**src/rtl/isa_pkg.sv**
```systemverilog
// Shared ISA definitions for the multi-cycle controller.
// Opcodes, datapath select codes, FSM states and the strobe bundle.
package isa_pkg;

    localparam int unsigned OP_ADD   = 0;
    localparam int unsigned OP_HALT  = 1;
    localparam int unsigned OP_LOAD  = 2;
    localparam int unsigned OP_STORE = 3;
    localparam int unsigned OP_CLEAR = 4;
    localparam int unsigned OP_SKIP  = 5;
    localparam int unsigned OP_JUMP  = 6;

    localparam logic [1:0] ALU_ADD  = 2'b00;
    localparam logic [1:0] ALU_SUB  = 2'b01;
    localparam logic [1:0] ALU_ZERO = 2'b11;

    localparam logic [1:0] PC_INC  = 2'b00;
    localparam logic [1:0] PC_SKIP = 2'b01;
    localparam logic [1:0] PC_JMP  = 2'b10;

    localparam logic [2:0] S_FETCH  = 3'd0;
    localparam logic [2:0] S_DECODE = 3'd1;
    localparam logic [2:0] S_EXEC   = 3'd2;
    localparam logic [2:0] S_MEM    = 3'd3;
    localparam logic [2:0] S_WB     = 3'd4;
    localparam logic [2:0] S_HALTED = 3'd5;

    // Opcode classes; every undefined encoding folds into K_ILL.
    typedef enum logic [2:0] {
        K_ADD   = 3'd0,
        K_HALT  = 3'd1,
        K_LOAD  = 3'd2,
        K_STORE = 3'd3,
        K_CLEAR = 3'd4,
        K_SKIP  = 3'd5,
        K_JUMP  = 3'd6,
        K_ILL   = 3'd7
    } op_e;

    typedef struct packed {
        logic       pc_write;
        logic [1:0] pc_src;
        logic       iord;
        logic       ir_write;
        logic       reg_dst;
        logic       reg_write;
        logic       alu_src;
        logic [1:0] alu_op;
        logic       mem_read;
        logic       mem_write;
        logic       mem_to_reg;
        logic       illegal;
    } strobes_t;

endpackage

```
**src/rtl/multicycle_control_if.sv**
```systemverilog
// Controller <-> datapath/memory bundle.
// master is the controller side, slave the datapath side.
interface multicycle_control_if #(
    parameter int OPCODE_W = 4,
    parameter int CNT_W    = 16
);
    logic [OPCODE_W-1:0] opcode;
    logic                alu_zero;
    logic                mem_ready;
    logic                PCWrite;
    logic [1:0]          PCSrc;
    logic                IorD;
    logic                IRWrite;
    logic                RegDst;
    logic                RegWrite;
    logic                ALUSrc;
    logic [1:0]          ALUOp;
    logic                MemRead;
    logic                MemWrite;
    logic                MemToReg;
    logic                halted;
    logic                illegal;
    logic [CNT_W-1:0]    retired;

    modport master (
        input  opcode, alu_zero, mem_ready,
        output PCWrite, PCSrc, IorD, IRWrite,
        output RegDst, RegWrite, ALUSrc, ALUOp,
        output MemRead, MemWrite, MemToReg,
        output halted, illegal, retired
    );

    modport slave (
        output opcode, alu_zero, mem_ready,
        input  PCWrite, PCSrc, IorD, IRWrite,
        input  RegDst, RegWrite, ALUSrc, ALUOp,
        input  MemRead, MemWrite, MemToReg,
        input  halted, illegal, retired
    );
endinterface

```
**src/rtl/multicycle_control_decode.sv**
```systemverilog
// Combinational strobe map for the multi-cycle controller.
// (state, opcode class, alu_zero, mem_ready) -> strobe bundle.
module ctrl_decode
    import isa_pkg::*;
(
    input  logic [2:0] state,
    input  op_e        kind,
    input  op_e        live_kind,
    input  logic       alu_zero,
    input  logic       mem_ready,
    output strobes_t   st
);

    always_comb begin
        st = '0;
        unique case (1'b1)
            (state == S_FETCH): begin
                st.mem_read = 1'b1;
                if (mem_ready) begin
                    st.ir_write = 1'b1;
                    st.pc_write = 1'b1;
                    st.pc_src   = PC_INC;
                end
            end
            (state == S_DECODE): begin
                // Opcode is not latched yet, so look at the live value.
                st.illegal = (live_kind == K_ILL);
            end
            (state == S_EXEC): begin
                unique case (kind)
                    K_ADD: begin
                        st.alu_src = 1'b0;
                        st.alu_op  = ALU_ADD;
                    end
                    K_LOAD, K_STORE: begin
                        st.alu_src = 1'b1;
                        st.alu_op  = ALU_ADD;
                    end
                    K_CLEAR: st.alu_op = ALU_ZERO;
                    K_SKIP: begin
                        st.alu_op = ALU_SUB;
                        if (alu_zero) begin
                            st.pc_write = 1'b1;
                            st.pc_src   = PC_SKIP;
                        end
                    end
                    K_JUMP: begin
                        st.pc_write = 1'b1;
                        st.pc_src   = PC_JMP;
                    end
                    default: ;
                endcase
            end
            (state == S_MEM): begin
                st.iord      = 1'b1;
                st.mem_read  = (kind == K_LOAD);
                st.mem_write = (kind == K_STORE);
            end
            (state == S_WB): begin
                st.reg_write = 1'b1;
                if (kind == K_LOAD) begin
                    st.reg_dst    = 1'b0;
                    st.mem_to_reg = 1'b1;
                end else begin
                    st.reg_dst    = 1'b1;
                    st.mem_to_reg = 1'b0;
                end
            end
            default: ;
        endcase
    end

endmodule

```
**src/rtl/multicycle_control.sv**
```systemverilog
// Multi-cycle FETCH/DECODE/EXEC/MEM/WB controller.
// Holds state, latched opcode class, halt flag and retire counter.
module multicycle_control
    import isa_pkg::*;
#(
    parameter int OPCODE_W = 4,
    parameter int CNT_W    = 16
) (
    input  logic                 clk,
    input  logic                 reset,
    multicycle_control_if.master bus
);

    logic [2:0]       state_q, state_d;
    op_e              kind_q, kind_d;
    op_e              live_kind;
    logic [CNT_W-1:0] retired_q, retired_d;
    logic             halted_q, halted_d;
    logic             retire;
    strobes_t         dec_st, st;

    always_comb begin
        live_kind = K_ILL;
        if (bus.opcode <= OPCODE_W'(OP_JUMP))
            live_kind = op_e'(bus.opcode[2:0]);
    end

    always_comb begin
        state_d  = state_q;
        kind_d   = kind_q;
        halted_d = halted_q;
        retire   = 1'b0;
        unique case (1'b1)
            (state_q == S_FETCH): begin
                if (bus.mem_ready) state_d = S_DECODE;
            end
            (state_q == S_DECODE): begin
                kind_d = live_kind;
                if (live_kind == K_HALT) begin
                    state_d  = S_HALTED;
                    halted_d = 1'b1;
                    retire   = 1'b1;
                end else if (live_kind == K_ILL) begin
                    state_d = S_FETCH;
                    retire  = 1'b1;
                end else begin
                    state_d = S_EXEC;
                end
            end
            (state_q == S_EXEC): begin
                unique case (kind_q)
                    K_ADD, K_CLEAR:  state_d = S_WB;
                    K_LOAD, K_STORE: state_d = S_MEM;
                    default: begin
                        state_d = S_FETCH;
                        retire  = 1'b1;
                    end
                endcase
            end
            (state_q == S_MEM): begin
                if (bus.mem_ready) begin
                    if (kind_q == K_LOAD) begin
                        state_d = S_WB;
                    end else begin
                        state_d = S_FETCH;
                        retire  = 1'b1;
                    end
                end
            end
            (state_q == S_WB): begin
                state_d = S_FETCH;
                retire  = 1'b1;
            end
            (state_q == S_HALTED): state_d = S_HALTED;
            default: state_d = S_FETCH;
        endcase
        retired_d = retire ? retired_q + CNT_W'(1) : retired_q;
    end

    always_ff @(posedge clk) begin
        if (reset) begin
            state_q   <= S_FETCH;
            kind_q    <= K_ADD;
            retired_q <= '0;
            halted_q  <= 1'b0;
        end else begin
            state_q   <= state_d;
            kind_q    <= kind_d;
            retired_q <= retired_d;
            halted_q  <= halted_d;
        end
    end

    ctrl_decode u_decode (
        .state     (state_q),
        .kind      (kind_q),
        .live_kind (live_kind),
        .alu_zero  (bus.alu_zero),
        .mem_ready (bus.mem_ready),
        .st        (dec_st)
    );

    // Reset overrides the map so an aborted access drops its strobe at once.
    assign st = reset ? '0 : dec_st;

    assign bus.PCWrite  = st.pc_write;
    assign bus.PCSrc    = st.pc_src;
    assign bus.IorD     = st.iord;
    assign bus.IRWrite  = st.ir_write;
    assign bus.RegDst   = st.reg_dst;
    assign bus.RegWrite = st.reg_write;
    assign bus.ALUSrc   = st.alu_src;
    assign bus.ALUOp    = st.alu_op;
    assign bus.MemRead  = st.mem_read;
    assign bus.MemWrite = st.mem_write;
    assign bus.MemToReg = st.mem_to_reg;
    assign bus.illegal  = st.illegal;
    assign bus.halted   = halted_q & ~reset;
    assign bus.retired  = retired_q;

endmodule

```
**src/flat_wrapper.sv**
```systemverilog
// flat-port wrapper written by rule: the top's interface ports become plain ports
module multicycle_control_flat import isa_pkg::*;
#(
    parameter int OPCODE_W = 4,
    parameter int CNT_W    = 16
)
  (clk, reset, bus_opcode, bus_alu_zero, bus_mem_ready, bus_PCWrite, bus_PCSrc, bus_IorD, bus_IRWrite, bus_RegDst, bus_RegWrite, bus_ALUSrc, bus_ALUOp, bus_MemRead, bus_MemWrite, bus_MemToReg, bus_halted, bus_illegal, bus_retired);
  multicycle_control_if #(.OPCODE_W(OPCODE_W), .CNT_W(CNT_W)) bus_i ();
  input  logic clk;
  input  logic reset;
  input wire logic [$bits(bus_i.opcode)-1:0] bus_opcode;
  input wire logic [$bits(bus_i.alu_zero)-1:0] bus_alu_zero;
  input wire logic [$bits(bus_i.mem_ready)-1:0] bus_mem_ready;
  output wire logic [$bits(bus_i.PCWrite)-1:0] bus_PCWrite;
  output wire logic [$bits(bus_i.PCSrc)-1:0] bus_PCSrc;
  output wire logic [$bits(bus_i.IorD)-1:0] bus_IorD;
  output wire logic [$bits(bus_i.IRWrite)-1:0] bus_IRWrite;
  output wire logic [$bits(bus_i.RegDst)-1:0] bus_RegDst;
  output wire logic [$bits(bus_i.RegWrite)-1:0] bus_RegWrite;
  output wire logic [$bits(bus_i.ALUSrc)-1:0] bus_ALUSrc;
  output wire logic [$bits(bus_i.ALUOp)-1:0] bus_ALUOp;
  output wire logic [$bits(bus_i.MemRead)-1:0] bus_MemRead;
  output wire logic [$bits(bus_i.MemWrite)-1:0] bus_MemWrite;
  output wire logic [$bits(bus_i.MemToReg)-1:0] bus_MemToReg;
  output wire logic [$bits(bus_i.halted)-1:0] bus_halted;
  output wire logic [$bits(bus_i.illegal)-1:0] bus_illegal;
  output wire logic [$bits(bus_i.retired)-1:0] bus_retired;
  assign bus_i.opcode = bus_opcode;
  assign bus_i.alu_zero = bus_alu_zero;
  assign bus_i.mem_ready = bus_mem_ready;
  assign bus_PCWrite = bus_i.PCWrite;
  assign bus_PCSrc = bus_i.PCSrc;
  assign bus_IorD = bus_i.IorD;
  assign bus_IRWrite = bus_i.IRWrite;
  assign bus_RegDst = bus_i.RegDst;
  assign bus_RegWrite = bus_i.RegWrite;
  assign bus_ALUSrc = bus_i.ALUSrc;
  assign bus_ALUOp = bus_i.ALUOp;
  assign bus_MemRead = bus_i.MemRead;
  assign bus_MemWrite = bus_i.MemWrite;
  assign bus_MemToReg = bus_i.MemToReg;
  assign bus_halted = bus_i.halted;
  assign bus_illegal = bus_i.illegal;
  assign bus_retired = bus_i.retired;
  multicycle_control #(.OPCODE_W(OPCODE_W), .CNT_W(CNT_W)) u_core (.clk(clk), .reset(reset), .bus(bus_i));
endmodule
```
**config.mk**
```make
export PLATFORM = asap7
export DESIGN_NAME = multicycle_control_flat
export DESIGN_NICKNAME = d
export VERILOG_FILES = /design/src/rtl/isa_pkg.sv /design/src/rtl/multicycle_control_if.sv /design/src/rtl/multicycle_control_decode.sv /design/src/rtl/multicycle_control.sv /design/src/flat_wrapper.sv
export SDC_FILE = /design/constraint.sdc
export NUM_CORES = 1
export LEC_CHECK = 0
export ABC_AREA = 1
export BUFFER_PORTS_ARGS = -buffer_cell BUFx2_ASAP7_75t_R
export CORE_ASPECT_RATIO = 1.5
export CORE_MARGIN = 1
export CORE_UTILIZATION = 40
export CORNER = TC
export DETAILED_ROUTE_END_ITERATION = 10
export PLACE_DENSITY = 0.66
export SYNTH_ARGS = -nofsm -noshare
export SYNTH_HDL_FRONTEND = slang
export SYNTH_SLANG_ARGS = --single-unit
```
**constraint.sdc**
```tcl
# times in ps, capacitances in fF
create_clock -name clk -period 340 [get_ports clk]
set_input_delay 68 -clock clk [delete_from_list [all_inputs] [get_ports clk]]
set_output_delay 68 -clock clk [all_outputs]
set_load 2 [all_outputs]
```
==> results.json, run 1 <==
{
  "place_area_sq_um": 30.3,
  "cts_tree": "done",
  "relSlewSlack_pct": 68.2,
  "final_common_cell": "BUFx2",
  "clock_latency_ps": 52,
  "fin_worst_skew_ps": 5.79,
  "htree_levels": 1,
  "syn_avg_cell_area_sq_um": 0.124,
  "worstPathMaxFanout": 4,
  "max_freq_ghz": 2.99,
  "coreArea_sq_um": 63.0,
  "powerDensity_mw_per_mm2": 6040,
  "grt_overflow_total": 0,
  "initial_core_util_pct": 40.7,
  "async_reset_ff_share_pct": 0,
  "setup_ws_ps": 5.39,
  "gp_congestion": 0.570,
  "grt_pass1_wl_um": 754,
  "netlist_area_sq_um": 25.7,
  "grt_max_degree": 17,
  "ys_types": 29,
  "p_leak_nw": 30.8,
  "drtIter0Drc": 9,
  "end_kind": "primary output",
  "ys_warn_count": 1,
  "netlist_instances": 207,
  "first_pass_iters": 2,
  "min_path_type": "in -> reg",
  "grtUsageTotal_pct": 5.91,
  "die_y_um": 11.8,
  "ant_nets": 0,
  "hold_viol": 0,
  "rows": 36,
  "critPathKind": "reg -> out",
  "dieArea_sq_um": 101,
  "cts.sinks": 23,
  "cts_buffer_depth": 2,
  "fin_crit_ps": 335,
  "routed-wl-m4_um": 35,
  "seq_area_sq_um": 6.71,
  "wirelength_um": 453,
  "detail_route.wl_per_cell_um": 1.37,
  "drc": 0,
  "die_w_um": 8.54,
  "pre_cts_ws_ps": 41.5,
  "drv_cap": 0,
  "wl_m3_um": 238,
  "numCtsBuffers": 3,
  "syn_nets": 215,
  "rsz0062_at_grt": "yes",
  "vias": 1742,
  "via_per_inst": 5.28,
  "setup_violations": 0,
  "cts.clk_slew.worst_paths_ps": 46,
  "vdd_drop_max_mv": 1.96,
  "cts_root_buf": "BUFx2",
  "layout-drive-gt1-share_pct": 46.5,
  "final_cell_mix": "BUFx2 (39), INVx1 (25), DFFHQNx1 (23)",
  "required_ps": 272,
  "ys.flop_type": "DFFHQNx1",
  "synthToLayoutAreaGrowth_pct": 25.5,
  "cts_hold_buffers": 0,
  "worst_pin_slew_ps": 102,
  "antenna_cells": 0,
  "critPathLaunchType": "register",
  "num-fill-cells": 375,
  "io_buffer_count": 38,
  "synth-seq-cells": 23,
  "fin_util_pct": 51.1,
  "wl_m2_um": 157,
  "status": "finished clean",
  "min_period_over_period_pct": 98.4,
  "grt_pass1_vias": 1792,
  "dp_hpwl_um": 371,
  "ys_seq_area_share_pct": 26.1,
  "nets": 267,
  "maxSlewViolCount": 0,
  "design_area_sq_um": 32.2,
  "ioPinCount": 39,
  "crit_arrival_ps": 267,
  "multi_input_area_sq_um": 17.0,
  "holdWs_ps": 41.0
}
[power by group]
part           switching (W)  internal [W]
logic              0.0000273     0.0000159
clock network      0.0000276     0.0000382
registers         0.00000274     0.0000825
total              0.0000577      0.000137
[metrics by stage]
step	cells	power (W)	setup TNS (ps)
after global placement	317	0.000129	0
after CTS	326	0.000194	-2.39
after detailed placement	317	0.000129	0
final	330	0.000194	0
after floorplan	207	0.000123	0
after global routing	330	0.000200	-12.2
[timing repair]
item | 4_1_cts | 5_1_grt
pin swaps | 3 | 4
setup buffers | 5 | 4
endpoints found under the setup margin | 3 | 4
cloned | 0 | 0
resized for setup | 1 | 7
[cell families after synthesis]
group | after synthesis | synth area share [%]
AND/OR/NAND/NOR | 95 | 40.2
AO/OA/AOI/OAI | 41 | 18.7
buffers and inverters | 39 | 9.32
flip-flops | 23 | 26.1
XOR/XNOR | 9 | 5.63
[sequential cells by signal, indices dropped and copies added, names as in the netlist]
register            count
u_core.bus.retired     16
u_core.kind_q           3
u_core.state_q          3
u_core.halted_q         1
[synth_stat cells (3+ instances only)]
cell type	n	area share, %
NAND2x2	14	8.0
DFFHQNx1	23	26
NOR2x1	20	6.8
NAND2x1	23	7.8
INVx1	25	4.3
OA21x2	4	1.6
AND3x1	10	3.4
OAI21x1	9	4.1
BUFx2	3	0.85
XOR2x2	9	5.6
NOR2x2	8	4.5
INVx2	7	1.6
AOI21x1	20	9.1
AND2x2	10	3.4
NAND3x1	3	1.9
[worst max-delay path: stages, from the launching register on]
cell      delay, ps
DFFHQNx1         76
NAND2x2          26
NOR2x2           15
AND3x4           29
AND2x4           20
NAND3x2          17
NAND2x1          11
BUFx3            19
[metal layers]
layer  track usage [%]  part of all wire (%)  vias up
M6                   0                     0        0
M7                   0                     0        -
M2                11.5                    35      916
M4                2.40                   7.7       21
M1                   -                     -      747
M5                1.96                   4.9        0
M3                12.9                    53       58
[cell type report]
class | count | share of cell area, %
well taps | 72 | 6.52
multi-input cells | 145 | 52.8
inverters | 34 | 5.12
flip-flops and latches | 23 | 20.8
clock buffers | 4 | 2.04
repair buffers | 52 | 12.7
[worst paths after layout]
path	slack, ps	endpoint	start	depth (start not counted)
worst max register to register	39	u_core.bus.retired[11]$_SDFFE_PP0P_	u_core.state_q[2]$_SDFFE_PP0P_	10
worst max-delay path	5	bus_PCWrite	u_core.state_q[2]$_SDFFE_PP0P_	7
worst min register to register	56	u_core.halted_q$_SDFFE_PP0P_	u_core.halted_q$_SDFFE_PP0P_	1
worst min-delay path	41	u_core.state_q[0]$_SDFFE_PP0P_	bus_mem_ready	3
(Power assumes the default switching activity.)
==> run 2, diff against run 1 <==
--- a/config.mk
+++ b/config.mk
@@ -6,7 +6,7 @@
 export NUM_CORES = 1
 export LEC_CHECK = 0
 export ABC_AREA = 1
-export BUFFER_PORTS_ARGS = -buffer_cell BUFx2_ASAP7_75t_R
+export BUFFER_PORTS_ARGS = -buffer_cell BUFx4_ASAP7_75t_R
 export CORE_ASPECT_RATIO = 1.5
 export CORE_MARGIN = 1
 export CORE_UTILIZATION = 40
@@ -15,4 +15,6 @@
 export PLACE_DENSITY = 0.66
 export SYNTH_ARGS = -nofsm -noshare
 export SYNTH_HDL_FRONTEND = slang
+export SYNTH_HIERARCHICAL = 1
+export SYNTH_MINIMUM_KEEP_SIZE = 0
 export SYNTH_SLANG_ARGS = --single-unit
==> run 2 against run 1 <==
  * Die area up 5.3%
  * Combinational power rose by 45%
  * Sequential share of layout area fell by 1.4 points
  * Final cell count rose by 8.5%
  * Flip-flop and latch count unchanged
  * Cell area rose by 7.5%
  * Fmax fell by 0.24%
  * Wire length rose by 2.2%
  * Sequential power is 2.3% higher
==> results.json, run 2 <==
{
  "p_switching_w": 0.0000654,
  "ys_warn_count": 34,
  "p_clk_share_pct": 30.1,
  "fin_crit_ps": 335,
  "layout-drive-gt1-share_pct": 44.4,
  "maxSlewViolCount": 0,
  "ys.flop_type": "DFFHQNx1",
  "critPathLaunchType": "register",
  "grtUsageTotal_pct": 5.60,
  "ioPinCount": 39,
  "min_period_over_period_pct": 98.7,
  "critPathKind": "reg -> out",
  "netlist_area_sq_um": 27.4,
  "cts.sinks": 23,
  "cts_tree": "done",
  "grt_pass1_vias": 1865,
  "cp_cell_sequence": "INVx3, BUFx3, AND3x2, AND3x4, AND2x2, BUFx4",
  "p_total_w": 0.000215,
  "worst_pin_slew_ps": 115,
  "synth-seq-cells": 23,
  "drc": 0,
  "netlist_instances": 235,
  "wirelength_um": 463,
  "cts_hold_buffers": 0,
  "synthToLayoutAreaGrowth_pct": 26.4,
  "synth_top_area_share_pct": 24.5,
  "first_pass_iters": 3,
  "end_kind": "primary output",
  "slowest_delay_ps": 68,
  "setup_violations": 0,
  "rsz0062_at_grt": "yes",
  "hold_viol": 0,
  "final_cell_mix": "BUFx4 (38), NAND2x1 (38), INVx1 (25), AND2x2 (25), DFFHQNx1 (23)",
  "grt_max_degree": 20,
  "vias": 1881,
  "worstPathMaxFanout": 6,
  "io_buffer_count": 38,
  "detail_route.wl_per_cell_um": 1.29,
  "crit_arrival_ps": 267,
  "initial_core_util_pct": 40.9,
  "coreArea_sq_um": 66.9,
  "vdd_drop_max_mv": 2.77,
  "num-fill-cells": 347,
  "nets": 293,
  "cts_buffer_depth": 2,
  "min_path_type": "in -> reg",
  "intPower_w": 0.000149,
  "clock_latency_ps": 50,
  "yosysTopAreaCell": "DFFHQNx1",
  "ys_top_cells_by_count": "NAND2x1 (38), INVx1 (27), AND2x2 (25)",
  "via_per_inst": 5.25,
  "cts.clk_slew.worst_paths_ps": 44,
  "largest_register_ff_count": 16,
  "pre_cts_ws_ps": 43.3,
  "synth_most_common_cell": "NAND2x1",
  "grt_overflow_total": 0,
  "required_ps": 272,
  "p_leak_nw": 35.9,
  "die_y_um": 12.1,
  "gp_congestion": 0.538,
  "dp_hpwl_um": 375,
  "htree_levels": 1,
  "die_w_um": 8.76,
  "setup_ws_ps": 4.58,
  "ant_nets": 0,
  "max_freq_ghz": 2.98,
  "fin_worst_skew_ps": 5.40,
  "syn_nets": 243,
  "ys_seq_area_share_pct": 24.5,
  "grt_pass1_wl_um": 789,
  "syn_avg_cell_area_sq_um": 0.117,
  "combPwrFrac_pct": 29.3,
  "dieArea_sq_um": 106,
  "cp_num_buf_inv": 3,
  "powerDensity_mw_per_mm2": 6210,
  "async_reset_ff_share_pct": 0,
  "ys_types": 31,
  "drtIter0Drc": 17,
  "worst_path_max_delay_cell": "DFFHQNx1",
  "cts_root_buf": "BUFx2",
  "synth_area_leaders": "DFFHQNx1 (24%), NAND2x1 (12%), AOI21x1 (8.9%)",
  "status": "finished clean",
  "numCtsBuffers": 3,
  "critical_path.top_delay_family": "simple AND/OR/NAND/NOR gates",
  "rows": 37,
  "drv_cap": 0,
  "antenna_cells": 0,
  "seqPwrFrac_pct": 40.6,
  "netSwitchingFraction_pct": 30.5,
  "relSlewSlack_pct": 64.1
}
[run 2: cell types whose count changed in the layout (fill, tap and decap cells not counted), moves of 3 or more]
cell	delta
AND2x2	+17
AND3x1	+4
BUFx2	-36
BUFx3	-3
BUFx4	+38
NAND2x1	+16
NAND2x2	-13
NOR2x1	-6
NOR2x2	-3
OA21x2	+3
XOR2x2	+3
[run 2: worst min-delay path: stages]
cell     delay (ps)
BUFx4            22
OR4x1            21
AOI21x1          11
[run 2: cell families (layout without fill, tap and decap cells)]
family	Yosys count	in the layout	share of synthesized area, %
buffers and inverters	43	92	9.58
flip-flops	23	23	24.5
AO/OA/AOI/OAI	41	41	16.8
XOR/XNOR	12	12	7.03
AND/OR/NAND/NOR	116	116	42.1
[run 2: layout make-up]
type	instances	area, sq um	area share (%)
Inverter	37	1.90	5.48
Clock buffer	4	0.656	1.90
Multi-Input combinational cell	169	18.1	52.3
Tap cell	74	2.16	6.24
Sequential cell	23	6.71	19.4
Timing Repair Buffer	51	5.07	14.7
[run 2: path summary, 6_finish.rpt]
path / start / depth (start not counted) / slack, ps / endpoint
max: u_core/state_q[1]$_SDFFE_PP0P_ / 6 / 5 / bus_MemWrite
min: bus_mem_ready / 3 / 52 / u_core/state_q[0]$_SDFFE_PP0P_
max reg2reg: u_core/bus.retired[0]$_SDFFE_PP0P_ / 8 / 61 / u_core/bus.retired[14]$_SDFFE_PP0P_
min reg2reg: u_core/halted_q$_SDFFE_PP0P_ / 2 / 69 / u_core/halted_q$_SDFFE_PP0P_
[run 2: what timing repair did]
action                                  4_1_cts  5_1_grt
gates resized for setup                       2        2
setup buffers                                 2        6
pin swaps                                     0        2
endpoints found under the setup margin        8        4
[run 2: power by group through the flow]
stage          sequential [W]  clock [W]  combinational, W
2_1_floorplan       0.0000907          0         0.0000514
3_3_place_gp        0.0000911          0         0.0000596
3_5_place_dp        0.0000911          0         0.0000597
4_1_cts             0.0000872  0.0000662         0.0000611
5_1_grt             0.0000875  0.0000678         0.0000659
6_report            0.0000872  0.0000646         0.0000629
[run 2: layer usage]
layer  wire length (um)  vias up  track usage (%)
M1                    -      835                -
M2                  175      970             11.1
M3                  250       61             12.7
M4                   26       15             1.51
M5                   11        0             1.69
M6                    0        0                0
M7                    0        -                0
[run 2: per-stage QoR]
step           instances  hold slack, ps  TNS (ps)  area (sq um)  utilization [%]
6_report             358            51.8         0          34.6             51.7
5_1_grt              358            49.8     -16.2          34.6             51.7
4_1_cts              352            49.9         0          34.0             50.9
3_5_place_dp         346            70.7         0          33.1             49.5
3_3_place_gp         346            70.5         0          33.1             49.5
2_1_floorplan        235            71.0         0          27.4                -
==> run 3, diff against run 2 <==
--- a/config.mk
+++ b/config.mk
@@ -5,14 +5,14 @@
 export SDC_FILE = /design/constraint.sdc
 export NUM_CORES = 1
 export LEC_CHECK = 0
-export ABC_AREA = 1
-export BUFFER_PORTS_ARGS = -buffer_cell BUFx4_ASAP7_75t_R
 export CORE_ASPECT_RATIO = 1.5
 export CORE_MARGIN = 1
 export CORE_UTILIZATION = 40
 export CORNER = TC
 export DETAILED_ROUTE_END_ITERATION = 10
-export PLACE_DENSITY = 0.66
+export DONT_BUFFER_PORTS = 1
+export PLACE_DENSITY = 0.61
+export SETUP_SLACK_MARGIN = 5.0
 export SYNTH_ARGS = -nofsm -noshare
 export SYNTH_HDL_FRONTEND = slang
 export SYNTH_HIERARCHICAL = 1
==> run 3 against run 2 <==
  * First-iteration DRC count is 120% higher
  * Critical path type unchanged
  * Critical endpoint is now bus_MemToReg
  * Global-route usage increased by 0.43 points
  * Cell area decreased by 28%
  * Sequential share of layout area grew 7.7 points
  * Combinational power shrank 51%
  * Synthesized area is 16% lower
  * Highest routed layer unchanged
  * Via count down 8.7%
  * Worst hold slack got worse by 33 ps
  * Wire length decreased by 1.9%
  * Clock-buffer cell count unchanged
==> results.json, run 3 <==
{
  "synthToLayoutAreaGrowth_pct": 8.34,
  "syn_avg_cell_area_sq_um": 0.117,
  "vias": 1717,
  "antenna_cells": 0,
  "max_freq_ghz": 3.08,
  "layout-drive-gt1-share_pct": 36.9,
  "ioPinCount": 39,
  "worstReg2RegStart": "u_core/state_q[1]$_SDFFE_PP0P_",
  "hold_viol": 0,
  "design_area_sq_um": 24.8,
  "min_period_over_period_pct": 95.5,
  "status": "finished clean",
  "p_leak_nw": 22.0,
  "die_w_um": 8.18,
  "nets": 204,
  "min_path_type": "in -> reg",
  "r2r_cells": 7,
  "ys_seq_area_share_pct": 29.3,
  "setup_violations": 0,
  "place_area_sq_um": 24.3,
  "yosysTopAreaCell": "DFFHQNx1",
  "ant_nets": 0,
  "worstHoldEndpoint": "u_core/bus.retired[15]$_SDFFE_PP0P_",
  "hold_start": "reset",
  "synth_area_leaders": "DFFHQNx1 (29%), OA211x2 (8.7%), AND2x2 (6.9%)",
  "rsz0062_at_grt": "no",
  "num-fill-cells": 301,
  "p_total_w": 0.000151,
  "grt_pass1_wl_um": 731,
  "gp_congestion": 0.562,
  "grtUsageTotal_pct": 6.03,
  "relSlewSlack_pct": 66.0,
  "rows": 34,
  "clock_latency_ps": 48,
  "worstPathMaxFanout": 6,
  "crit_arrival_ps": 257,
  "htree_levels": 1,
  "finalSetupTns_ps": 0,
  "coreArea_sq_um": 56.0,
  "maxSlewViolCount": 0,
  "detail_route.wl_per_cell_um": 1.73,
  "fin_crit_ps": 325,
  "cts_root_buf": "BUFx2",
  "vdd_drop_max_mv": 1.45,
  "drv_cap": 0,
  "fin_worst_skew_ps": 3.88,
  "wl_m3_um": 253,
  "required_ps": 272,
  "initial_core_util_pct": 40.9,
  "cts_tree": "done",
  "ys_top_cells_by_count": "INVx1 (28), DFFHQNx1 (23), AND2x2 (18)",
  "rrSetupSlack_ps": 34,
  "grt_pass1_vias": 1689,
  "powerDensity_mw_per_mm2": 6090,
  "cts_hold_buffers": 0,
  "critPathKind": "reg -> out",
  "wl_m2_um": 148,
  "cts.sinks": 23,
  "ys.flop_type": "DFFHQNx1",
  "dp_hpwl_um": 344,
  "drtIter0Drc": 38,
  "grt_overflow_total": 0,
  "routed-wl-m4_um": 36,
  "dieArea_sq_um": 92.1,
  "end_kind": "primary output",
  "cts_buffer_depth": 2,
  "ys_types": 34,
  "synth_most_common_cell": "INVx1",
  "final_common_cell": "INVx1",
  "netlist_area_sq_um": 22.9,
  "grt_max_degree": 27,
  "ys_warn_count": 34,
  "worst_pin_slew_ps": 109,
  "via_per_inst": 6.53,
  "synth-seq-cells": 23,
  "syn_nets": 203,
  "synth_top_area_share_pct": 29.3,
  "drc": 0,
  "async_reset_ff_share_pct": 0,
  "first_pass_iters": 2,
  "wirelength_um": 454,
  "io_buffer_count": 0,
  "largest_register_ff_count": 16,
  "cts.clk_slew.worst_paths_ps": 40,
  "numCtsBuffers": 3,
  "min_path_cells": 2,
  "netlist_instances": 195,
  "critPathLaunchType": "register",
  "die_y_um": 11.3,
  "final_cell_mix": "INVx1 (28), DFFHQNx1 (22), AND2x2 (18)",
  "rr_endpoint": "u_core/bus.retired[7]$_SDFFE_PP0P_"
}
[run 3: cell count changes after synthesis, moves of 7 or more]
cell     before  now
NAND2x1      38    5
AOI21x1      21    1
OA211x2       1   17
XOR2x2       12    0
NOR2x1       15    7
OR2x2         1    9
AND2x2       25   18
OR3x1         3   10
[run 3: where the power goes]
part           leakage [nW]  switching [W]  total [W]  internal (W)
clock network         0.273      0.0000242  0.0000363     0.0000121
registers              5.12     0.00000169  0.0000839     0.0000822
logic                  16.6      0.0000187  0.0000309     0.0000121
[run 3: critical path, stage by stage (launching register included)]
cell and delay, ps:
DFFHQNx1 63, INVx1 25, INVx1 24, AND3x1 37, AND4x1 34, AND2x2 25
[run 3: metrics by stage]
| step | instances | hold slack (ps) | util, % | setup slack (ps) |
|---|---|---|---|---|
| after global routing | 263 | 17.4 | 44.3 | 7.89 |
| after floorplan | 195 | 60.3 | - | 44.0 |
| after detailed placement | 257 | 65.3 | 43.4 | 39.2 |
| after CTS | 263 | 18.2 | 44.3 | 17.5 |
| final | 263 | 19.0 | 44.3 | 15.2 |
| after global placement | 257 | 64.5 | 43.4 | 43.6 |
[run 3: final cells by class]
class / count / area (sq um) / area share [%]
Multi-Input combinational cell: 128 / 13.6 / 54.8
Sequential cell: 23 / 6.72 / 27.1
Inverter: 33 / 1.59 / 6.41
Clock buffer: 4 / 0.292 / 1.18
Timing Repair Buffer: 7 / 0.612 / 2.47
Tap cell: 68 / 1.98 / 8.00
[run 3: worst max-delay path by stage]
stage | depth (start not counted) | endpoint | start
after floorplan | 5 | u_core/bus.retired[10]$_SDFFE_PP0P_ | u_core/bus.retired[3]$_SDFFE_PP0P_
after global placement | 7 | u_core/bus.retired[7]$_SDFFE_PP0P_ | u_core/state_q[1]$_SDFFE_PP0P_
after detailed placement | 7 | u_core/bus.retired[7]$_SDFFE_PP0P_ | u_core/state_q[1]$_SDFFE_PP0P_
after CTS | 5 | bus_PCWrite | u_core/state_q[0]$_SDFFE_PP0P_
after global routing | 5 | bus_PCWrite | u_core/state_q[0]$_SDFFE_PP0P_
final | 5 | bus_MemToReg | u_core/kind_q[0]$_SDFFE_PP0P_
[run 3: kinds of logic after synthesis]
kind of cell / share of synthesized area, %
xor+xnor: 1.40
simple gates: 35.3
buf+inv: 11.3
compound gates: 22.7
flops: 29.3
[run 3: what timing repair did]
| action | in CTS | in global routing |
|---|---|---|
| resized for setup | 1 | 0 |
| setup buffers | 2 | 0 |
| endpoints found under the setup margin | 5 | 0 |
[run 3: per-layer routing]
layer / vias to the layer above / GRT usage (%) / share of wire [%]
M3: 71 / 14.5 / 56
M7: - / 0 / 0
M6: 0 / 0 / 0
M4: 17 / 2.16 / 7.9
M5: 0 / 1.75 / 3.3
M2: 954 / 10.6 / 33
M1: 675 / - / -
